File: config.mk
export PLATFORM = ihp-sg13g2
export DESIGN_NAME = tag_ctrl_flat
export DESIGN_NICKNAME = d
export VERILOG_FILES = /design/src/rtl/tag_ctrl_if.sv /design/src/rtl/tag_ctrl.sv /design/src/flat_wrapper.sv
export SDC_FILE = /design/constraint.sdc
export NUM_CORES = 1
export LEC_CHECK = 0
export BUFFER_PORTS_ARGS = -buffer_cell sg13g2_buf_2
export CAP_MARGIN = 20
export CORE_MARGIN = 22
export CORE_UTILIZATION = 50
export DETAILED_ROUTE_END_ITERATION = 6
export PLACE_DENSITY = 0.71
export SYNTH_ARGS = -nofsm -noshare
export SYNTH_HDL_FRONTEND = slang
export SYNTH_SLANG_ARGS = --single-unit
File: constraint.sdc
create_clock -name CK -period 2.4 [get_ports CK]
set_clock_uncertainty 0.05 [all_clocks]
set_input_delay 0.48 -clock CK [delete_from_list [all_inputs] [get_ports CK]]
set_output_delay 0.48 -clock CK [all_outputs]
set_load 0.005 [all_outputs]
File: src/rtl/tag_ctrl_if.sv
// Request/response handshake and tag SRAM bus for tag_ctrl.
// slave = the tag controller, master = the cache FSM plus the tag array wrapper.
interface tag_ctrl_if #(
  parameter int IDX_W = 5,
  parameter int TAG_W = 21
);
  logic             req_valid;
  logic             req_ready;
  logic [1:0]       req_op;
  logic [31:0]      req_addr;
  logic             req_way;
  logic             resp_valid;
  logic             resp_hit;
  logic             resp_way;
  logic             resp_victim_valid;
  logic [TAG_W-1:0] resp_victim_tag;
  logic             busy;
  logic             ta_cs;
  logic             ta_oe;
  logic [1:0]       ta_web;
  logic [IDX_W-1:0] ta_a;
  logic [TAG_W:0]   ta_di;
  logic [TAG_W:0]   ta_do0;
  logic [TAG_W:0]   ta_do1;

  // Handshake: a request transfers on a rising edge where req_valid & req_ready;
  // the requester holds it stable until then. resp_valid is a one-cycle pulse
  // with no backpressure, exactly one per accepted request.
  modport slave (
    input  req_valid, req_op, req_addr, req_way, ta_do0, ta_do1,
    output req_ready, resp_valid, resp_hit, resp_way, resp_victim_valid,
           resp_victim_tag, busy, ta_cs, ta_oe, ta_web, ta_a, ta_di
  );
  modport master (
    output req_valid, req_op, req_addr, req_way, ta_do0, ta_do1,
    input  req_ready, resp_valid, resp_hit, resp_way, resp_victim_valid,
           resp_victim_tag, busy, ta_cs, ta_oe, ta_web, ta_a, ta_di
  );
endinterface

File: src/rtl/tag_ctrl.sv
// 2-way set-associative tag controller: lookup/fill/invalidate/flush over two tag SRAMs.
// Optional TAG_CTRL_PERF_CNT_EN adds hit_cnt/miss_cnt lookup counters.
module tag_ctrl #(
  parameter int IDX_W = 5,
  parameter int TAG_W = 21,
  parameter int OFS_W = 6
) (
  input  logic       CK,
  input  logic       RSTn,
  tag_ctrl_if.slave  bus,
  output logic [1:0] dbg_state
`ifdef TAG_CTRL_PERF_CNT_EN
  ,
  output logic [31:0] hit_cnt,
  output logic [31:0] miss_cnt
`endif
);
  localparam int SETS = 1 << IDX_W;

  typedef enum logic [1:0] {INIT = 2'd0, IDLE = 2'd1, CMP = 2'd2, FLUSH = 2'd3} state_t;
  typedef enum logic [1:0] {OP_LOOKUP = 2'd0, OP_FILL = 2'd1, OP_INV = 2'd2, OP_FLUSH = 2'd3} op_t;

  state_t           state, state_nxt;
  logic [IDX_W-1:0] cnt, cnt_nxt;
  logic [SETS-1:0]  lru, lru_nxt;
  logic [IDX_W-1:0] idx_q;
  logic [TAG_W-1:0] tag_q;
  logic             pend_q, pend_nxt;

  logic [IDX_W-1:0] req_idx;
  logic [TAG_W-1:0] req_tag;
  logic             hit0, hit1, victim;
  logic [TAG_W:0]   victim_ent;
  logic             ready, busy_o, cs, oe;
  logic [1:0]       web;
  logic [IDX_W-1:0] addr;
  logic [TAG_W:0]   di;
  logic             rv, rhit, rway, rvv;
  logic [TAG_W-1:0] rvtag;
  logic             unused_ok;

  assign req_idx   = bus.req_addr[OFS_W+IDX_W-1:OFS_W];
  assign req_tag   = bus.req_addr[31:OFS_W+IDX_W];
  assign unused_ok = ^bus.req_addr[OFS_W-1:0];

  assign hit0 = bus.ta_do0[TAG_W] & (bus.ta_do0[TAG_W-1:0] == tag_q);
  assign hit1 = bus.ta_do1[TAG_W] & (bus.ta_do1[TAG_W-1:0] == tag_q);
  // lru[set] names the way to evict next; invalid ways are always preferred.
  assign victim     = !bus.ta_do0[TAG_W] ? 1'b0 : (!bus.ta_do1[TAG_W] ? 1'b1 : lru[idx_q]);
  assign victim_ent = victim ? bus.ta_do1 : bus.ta_do0;

  always_comb begin
    state_nxt = state;
    cnt_nxt   = cnt;
    lru_nxt   = lru;
    pend_nxt  = 1'b0;
    ready     = 1'b0;
    busy_o    = 1'b1;
    cs        = 1'b0;
    oe        = 1'b0;
    web       = 2'b11;
    addr      = '0;
    di        = '0;
    rv        = pend_q;
    rhit      = 1'b0;
    rway      = 1'b0;
    rvv       = 1'b0;
    rvtag     = '0;
    case (state)
      INIT, FLUSH: begin
        cs      = 1'b1;
        web     = 2'b00;
        addr    = cnt;
        cnt_nxt = cnt + 1'b1;
        if (cnt == '1) begin
          lru_nxt   = '0;
          state_nxt = IDLE;
          pend_nxt  = (state == FLUSH);
        end
      end
      IDLE: begin
        ready  = 1'b1;
        busy_o = 1'b0;
        if (bus.req_valid) begin
          case (op_t'(bus.req_op))
            OP_LOOKUP: begin
              cs        = 1'b1;
              oe        = 1'b1;
              addr      = req_idx;
              state_nxt = CMP;
            end
            OP_FILL: begin
              cs                  = 1'b1;
              web[bus.req_way]    = 1'b0;
              addr                = req_idx;
              di                  = {1'b1, req_tag};
              lru_nxt[req_idx]    = ~bus.req_way;
              pend_nxt            = 1'b1;
            end
            OP_INV: begin
              cs                  = 1'b1;
              web[bus.req_way]    = 1'b0;
              addr                = req_idx;
              lru_nxt[req_idx]    = bus.req_way;
              pend_nxt            = 1'b1;
            end
            default: begin
              state_nxt = FLUSH;
              cnt_nxt   = '0;
            end
          endcase
        end
      end
      default: begin
        rv        = 1'b1;
        rhit      = hit0 | hit1;
        state_nxt = IDLE;
        if (hit0 | hit1) begin
          rway           = ~hit0;
          lru_nxt[idx_q] = hit0;
        end else begin
          rway  = victim;
          rvv   = victim_ent[TAG_W];
          rvtag = victim_ent[TAG_W-1:0];
        end
      end
    endcase
    // Hold the SRAM quiet while reset is asserted, even though state reads INIT.
    if (!RSTn) begin
      cs   = 1'b0;
      oe   = 1'b0;
      web  = 2'b11;
      addr = '0;
      di   = '0;
    end
  end

  always_ff @(posedge CK or negedge RSTn) begin
    if (!RSTn) begin
      state  <= INIT;
      cnt    <= '0;
      lru    <= '0;
      pend_q <= 1'b0;
      idx_q  <= '0;
      tag_q  <= '0;
    end else begin
      state  <= state_nxt;
      cnt    <= cnt_nxt;
      lru    <= lru_nxt;
      pend_q <= pend_nxt;
      if (state == IDLE && bus.req_valid && bus.req_op == OP_LOOKUP) begin
        idx_q <= req_idx;
        tag_q <= req_tag;
      end
    end
  end

`ifdef TAG_CTRL_PERF_CNT_EN
  always_ff @(posedge CK or negedge RSTn) begin
    if (!RSTn) begin
      hit_cnt  <= '0;
      miss_cnt <= '0;
    end else if (state == CMP) begin
      if (hit0 | hit1) hit_cnt  <= hit_cnt + 32'd1;
      else             miss_cnt <= miss_cnt + 32'd1;
    end
  end
`endif

  assign bus.req_ready         = ready;
  assign bus.busy              = busy_o;
  assign bus.ta_cs             = cs;
  assign bus.ta_oe             = oe;
  assign bus.ta_web            = web;
  assign bus.ta_a              = addr;
  assign bus.ta_di             = di;
  assign bus.resp_valid        = rv;
  assign bus.resp_hit          = rhit;
  assign bus.resp_way          = rway;
  assign bus.resp_victim_valid = rvv;
  assign bus.resp_victim_tag   = rvtag;
  assign dbg_state             = state;
endmodule

File: src/flat_wrapper.sv
// flat-port wrapper written by rule: the top's interface ports become plain ports
module tag_ctrl_flat 
#(
  parameter int IDX_W = 5,
  parameter int TAG_W = 21,
  parameter int OFS_W = 6
)
  (CK, RSTn, dbg_state, bus_req_valid, bus_req_op, bus_req_addr, bus_req_way, bus_ta_do0, bus_ta_do1, bus_req_ready, bus_resp_valid, bus_resp_hit, bus_resp_way, bus_resp_victim_valid, bus_resp_victim_tag, bus_busy, bus_ta_cs, bus_ta_oe, bus_ta_web, bus_ta_a, bus_ta_di);
  tag_ctrl_if #(.IDX_W(IDX_W), .TAG_W(TAG_W)) bus_i ();
  input  logic CK;
  input  logic RSTn;
  output logic [1:0] dbg_state;
  input wire logic [$bits(bus_i.req_valid)-1:0] bus_req_valid;
  input wire logic [$bits(bus_i.req_op)-1:0] bus_req_op;
  input wire logic [$bits(bus_i.req_addr)-1:0] bus_req_addr;
  input wire logic [$bits(bus_i.req_way)-1:0] bus_req_way;
  input wire logic [$bits(bus_i.ta_do0)-1:0] bus_ta_do0;
  input wire logic [$bits(bus_i.ta_do1)-1:0] bus_ta_do1;
  output wire logic [$bits(bus_i.req_ready)-1:0] bus_req_ready;
  output wire logic [$bits(bus_i.resp_valid)-1:0] bus_resp_valid;
  output wire logic [$bits(bus_i.resp_hit)-1:0] bus_resp_hit;
  output wire logic [$bits(bus_i.resp_way)-1:0] bus_resp_way;
  output wire logic [$bits(bus_i.resp_victim_valid)-1:0] bus_resp_victim_valid;
  output wire logic [$bits(bus_i.resp_victim_tag)-1:0] bus_resp_victim_tag;
  output wire logic [$bits(bus_i.busy)-1:0] bus_busy;
  output wire logic [$bits(bus_i.ta_cs)-1:0] bus_ta_cs;
  output wire logic [$bits(bus_i.ta_oe)-1:0] bus_ta_oe;
  output wire logic [$bits(bus_i.ta_web)-1:0] bus_ta_web;
  output wire logic [$bits(bus_i.ta_a)-1:0] bus_ta_a;
  output wire logic [$bits(bus_i.ta_di)-1:0] bus_ta_di;
  assign bus_i.req_valid = bus_req_valid;
  assign bus_i.req_op = bus_req_op;
  assign bus_i.req_addr = bus_req_addr;
  assign bus_i.req_way = bus_req_way;
  assign bus_i.ta_do0 = bus_ta_do0;
  assign bus_i.ta_do1 = bus_ta_do1;
  assign bus_req_ready = bus_i.req_ready;
  assign bus_resp_valid = bus_i.resp_valid;
  assign bus_resp_hit = bus_i.resp_hit;
  assign bus_resp_way = bus_i.resp_way;
  assign bus_resp_victim_valid = bus_i.resp_victim_valid;
  assign bus_resp_victim_tag = bus_i.resp_victim_tag;
  assign bus_busy = bus_i.busy;
  assign bus_ta_cs = bus_i.ta_cs;
  assign bus_ta_oe = bus_i.ta_oe;
  assign bus_ta_web = bus_i.ta_web;
  assign bus_ta_a = bus_i.ta_a;
  assign bus_ta_di = bus_i.ta_di;
  tag_ctrl #(.IDX_W(IDX_W), .TAG_W(TAG_W), .OFS_W(OFS_W)) u_core (.CK(CK), .RSTn(RSTn), .bus(bus_i), .dbg_state(dbg_state));
endmodule
==> impl_metrics.toml, run 1 <==
[run_status]
outcome = "finished with violations"
violations = "max-fanout violations"

[worst_setup_path]
end_kind = "primary output"
cp-startpoint = "u_core.idx_q[1]"
critPathKind = "register to primary output"
rr_startpoint = "u_core.dbg_state[0]"
start_kind = "register"
r2r-end = "u_core.lru[8]"
cp_max_fo = 8
reg2reg_depth = 9
slowest_delay_ps = 280
cp_data_arrival_time_ps = 1780
crit_chain = "buf_1 -> mux2_1 -> nand4_1 -> and4_1 -> and4_2 -> buf_8 -> o21ai_1 -> a21oi_1 -> buf_2"
ff2ff_setup_slack_ps = 480
cp_slowest_cell = "and4_2"
worstPathRequired_ps = 1870

[sta]
slew_violations = 0
finalSetupViolCount = 0
drv_fanout = 1
period_needed_ps = 2310
slew_headroom_pct = 81.9
hold_viol_final = 0
fmax_mhz = 433
timing.final.crit_share_pct = 96.3
fin_ws_ps = 88.3
worst_pin_slew_ps = 454

[detailed_routing]
drtIter0Drc = 552
wl_um = 28900
route.detailed.drc = 0
routedWlPerCell_um = 31.8
vias = 6328
ant_nets = 0
vias_per_cell = 6.95
drt-pass1-iter-count = 4

[power_and_ir_drop]
powerDensity_nw_per_um2 = 549
p_leak_nw = 595
power_mw = 6.97
ir_drop_uv = 8180

[clock_tree]
cts-root-buf = "buf_8"
htreeDepth = 4
hold_buffers = 0
worst_skew_pair.late_latency_ps = 300
cts.sinks = 66
numCtsBuffers = 17
tritoncts = "done"
clk_path_buf_depth = 2
clk_pin_slew_worst_paths_ps = 30

[worst_hold_path]
min_from = "u_core.lru[7]"
hold_depth = 2
worstHoldPathType = "register to register"
hold_end = "u_core.lru[7]"

[floorplan]
fp.dieW_um = 190
taps = 0
pin_count = 142
core_um2 = 20900
die_area_um2 = 36000
start_util_pct = 50.9
placementRows = 38
dieHeight_um = 190

[placement]
detailedPlace.worstSlack_ps = 128
gp_congestion = 0.603
dp_hpwl_um = 22800
dpl_cell_area_um2 = 11800
port_buffers = 135

[layout]
syn_to_final_growth_pct = 19.3
fin_nets = 980
design_area_um2 = 12700
final_core_util_pct = 60.7
drive_gt1_share_pct = 23.7
mostFrequentLayoutCell = "buf_2"
final_cell_mix = "145 x buf_2, 88 x buf_1, 65 x a221oi_1, 64 x a21oi_1, 64 x mux2_1"
diodes = 0

[yosys]
synth_area_um2 = 10600
syn-mean-instance-area_um2 = 14.8
synth_area_leader_cell = "dfrbpq_1"
synthCells = 719
ys_ff_latch = 66
yosysWarnings = 1
synthTopCellsByArea = "dfrbpq_1 30%, mux2_1 11%, a221oi_1 8.9%, xor2_1 5.7%, a21oi_1 5.5%"
synth_top_area_share_pct = 30.4
synthFlopType = "dfrbpq_1"
seq_area_frac_synth_pct = 30.4
ys_types = 36
syn-num-nets = 801

[flow_run]
maxCapViolCount = 0

[global_route]
grt-ovfl-total = 0
grt_pass1_wl_um = 43500
grt_pass1_vias = 6083
grt_max_degree = 17
grt_usage_pct = 10.6
antenna_found_initial = 0
## critical path, delay by kind of cell, from the launching register on
family,cells,cell delay (ps)
compound gates,2,170
buf+inv,3,360
mux,1,180
simple gates,3,520
flops,1,260
## report_power, final
group	switching [mW]	total (mW)	internal, mW
clock	0.429	1.44	1.01
sequential	0.393	2.64	2.25
combinational	1.59	2.89	1.30
total	2.41	6.97	4.56
## timing repair
action | 4_1_cts | 5_1_grt
endpoints found under the setup margin | 21 | 21
gates resized for setup | 6 | 11
pin swaps | 1 | 3
setup buffers | 0 | 5
## cell usage after synthesis, types with 30 or more instances
master    instances
inv_1            42
a221oi_1         65
mux2_1           64
a21oi_2          30
and2_1           31
nand3_1          32
nor2_1           53
o21ai_1          34
dfrbpq_1         66
buf_1            43
xor2_1           42
a21oi_1          64
## flip-flops by register name, summed over array words and instances (netlist names)
signal	flops
u_core.lru	32
u_core.tag_q	21
u_core.cnt	5
u_core.idx_q	5
u_core.dbg_state	2
u_core.pend_q	1
## cell families (layout without fill, tap and decap cells)
| family | count (synthesis) | in the layout | share of synthesized area (%) |
|---|---|---|---|
| compound gates | 201 | 201 | 22.2 |
| xor+xnor | 44 | 44 | 6.01 |
| buf+inv | 120 | 311 | 9.81 |
| flops | 66 | 66 | 30.4 |
| mux | 68 | 68 | 12.4 |
| simple gates | 220 | 220 | 19.2 |
## cell type report
type | count | area [um^2]
timing repair buffer | 236 | 2010
sequential | 66 | 3240
clock inverter | 14 | 76.2
clock buffer | 17 | 749
multi-input combinational | 533 | 6370
inverter | 44 | 247
fill | 1114 | 8200
## per-layer routing
layer | vias to the layer above | track usage, % | routed length [um]
Metal1 | 3029 | - | -
Metal2 | 2961 | 27.4 | 14600
Metal3 | 332 | 15.9 | 12500
Metal4 | 6 | 0.324 | 1870
Metal5 | - | 0 | 24
## worst max-delay path by stage
stage,to
after floorplan,bus_resp_victim_tag[0]
after global placement,bus_resp_victim_tag[14]
after detailed placement,bus_resp_victim_tag[15]
after CTS,bus_resp_victim_tag[15]
after global routing,bus_resp_victim_tag[3]
final,bus_resp_victim_tag[17]
## per-stage QoR
stage	instances	hold slack (ps)	setup TNS [ps]
floorplan	719	243	0
global placement	874	263	0
detailed placement	874	274	0
CTS	905	284	0
global route	910	295	-3.89
finish	910	286	0
No activity file was read; power rests on OpenSTA's default activity.
==> run 2: changes to the inputs <==
--- a/config.mk
+++ b/config.mk
@@ -11,6 +11,7 @@
 export CORE_UTILIZATION = 50
 export DETAILED_ROUTE_END_ITERATION = 6
 export PLACE_DENSITY = 0.71
+export RECOVER_POWER = 50
 export SYNTH_ARGS = -nofsm -noshare
 export SYNTH_HDL_FRONTEND = slang
 export SYNTH_SLANG_ARGS = --single-unit
==> run 2 against run 1 <==
  * The flow still finishes with violations (max-fanout violations)
  * Count of clock-buffer cells in the layout stayed put
  * Clock power about the same
  * Total power shrank 0.15%
  * Sequential share of layout area barely moved
  * First-iteration DRC count down 1.4%
  * Register-to-register slack worse by 20 ps
  * Sequential power barely moved
==> impl_metrics.toml, run 2 (same netlist as run 1, synthesis figures left out) <==
[global_route]
grt_pass1_wl_um = 43500
grt_max_degree = 17
grt-ovfl-total = 0
grt_pass1_vias = 6083
antenna_found_initial = 0
grt_usage_pct = 10.6

[layout]
diodes = 0
reg_top3 = "u_core.lru: 32 flops, u_core.tag_q: 21 flops"
syn_to_final_growth_pct = 19.2
fillCellCount = 1116
drive_gt1_share_pct = 23.1
top_register = "u_core.lru"
final_cell_count_no_fill = 910
mostFrequentLayoutCell = "buf_2"
fin_nets = 980
design_area_um2 = 12700
final_cell_mix = "139 x buf_2, 94 x buf_1, 65 x a221oi_1, 64 x a21oi_1, 64 x mux2_1"
largest_register_ffs = 32

[sta]
worst_pin_slew_ps = 438
timing.final.crit_share_pct = 96.5
fin_ws_ps = 84.5
drv_fanout = 1
setup-tns-final_ps = 0
slew_headroom_pct = 82.5
finalSetupViolCount = 0
fmax_mhz = 432
slew_violations = 0
hold_viol_final = 0
period_needed_ps = 2320

[worst_setup_path]
reg2reg_depth = 9
rr_startpoint = "u_core.dbg_state[0]"
start_kind = "register"
cp_data_arrival_time_ps = 1790
ff2ff_setup_slack_ps = 460
r2r-end = "u_core.lru[8]"
critPathKind = "register to primary output"
worstPathRequired_ps = 1870
cp_max_fo = 8
end_kind = "primary output"

[placement]
place_inst = 874
dp_hpwl_um = 22800
port_buffers = 135
dpl_cell_area_um2 = 11800
detailedPlace.worstSlack_ps = 128
gp_congestion = 0.603

[floorplan]
fp.dieW_um = 190
placementRows = 38
taps = 0
dieHeight_um = 190
start_util_pct = 50.9
pin_count = 142
die_area_um2 = 36000
core_um2 = 20900

[detailed_routing]
wl_um = 29000
top_layer = "Metal5"
routedWlPerCell_um = 31.8
drtIter0Drc = 544
wl_metal3_um = 12300
drt-pass1-iter-count = 4
ant_nets = 0
route.detailed.drc = 0
wl_metal4_um = 1850
vias_per_cell = 6.95
vias = 6328
metal2_length_um = 14700

[clock_tree]
cts.sinks = 66
cts-root-buf = "buf_8"
clk_path_buf_depth = 2
tritoncts = "done"
htreeDepth = 4
worst_skew_pair.late_latency_ps = 300
numCtsBuffers = 17
clk_pin_slew_worst_paths_ps = 30

[power_and_ir_drop]
powerDensity_nw_per_um2 = 549
p_leak_nw = 595
ir_drop_uv = 8210

[run_status]
outcome = "finished with violations"
violations = "max-fanout violations"

[worst_hold_path]
hold_end = "u_core.lru[7]"
min_from = "u_core.lru[7]"
worstHoldPathType = "register to register"
hold_depth = 2

[flow_run]
maxCapViolCount = 0
## run 2: cell types whose count changed in the layout (fill, tap and decap cells not counted)
cell / delta
buf_1: +6
buf_2: -6
## run 2: area by class of cell
cell class,count,area [um^2],area share [%]
repair buffers,236,2000,15.7
multi-input cells,533,6370,50.3
flip-flops and latches,66,3240,25.5
inverters,44,247,1.95
clock inverters,14,76.2,0.601
clock buffers,17,749,5.91
## run 2: what timing repair did
item / CTS / global route
hold buffers: 0 / 0
pin swaps: 1 / 3
hold endpoints to repair: 0 / 0
gates resized for setup: 6 / 11
setup endpoints to repair: 21 / 21
setup buffers: 0 / 5
## run 2: how the worst max path moves through the flow
stage / end / from / slack [ps] / cells after the start
after floorplan: bus_resp_victim_tag[0] / bus_ta_do0[3] / 420 / 9
after global placement: bus_resp_victim_tag[14] / bus_ta_do1[9] / 120 / 9
after detailed placement: bus_resp_victim_tag[15] / u_core.idx_q[1] / 130 / 9
after CTS: bus_resp_victim_tag[15] / u_core.idx_q[1] / 4 / 9
after global routing: bus_resp_victim_tag[3] / u_core.idx_q[1] / -4 / 9
final: bus_resp_victim_tag[1] / u_core.idx_q[1] / 80 / 9
## run 2: worst max-delay path, stage by stage (launching register included)
cell and delay (ps):
dfrbpq_2 260, buf_4 140, mux2_1 190, nand3_1 70, and4_1 160, and4_2 280, buf_4 150, o21ai_1 60
a21oi_1 90, buf_2 90
## run 2: metal layers
metal | up-vias | track usage [%]
Metal1 | 3032 | -
Metal2 | 2961 | 27.4
Metal3 | 324 | 15.9
Metal4 | 11 | 0.324
Metal5 | - | 0
## run 2: through the flow
| stage | utilization (%) | total power, mW | hold slack [ps] |
|---|---|---|---|
| global route | 60.7 | 7.31 | 295 |
| detailed placement | 56.3 | 5.36 | 274 |
| CTS | 60.4 | 6.85 | 284 |
| global placement | 56.3 | 5.24 | 263 |
| floorplan | - | 4.68 | 243 |
| finish | 60.7 | 6.96 | 286 |
## run 2: report_power, final
part	switching [mW]	internal [mW]
registers	0.391	2.25
logic	1.59	1.29
clock network	0.428	1.01
total	2.41	4.55
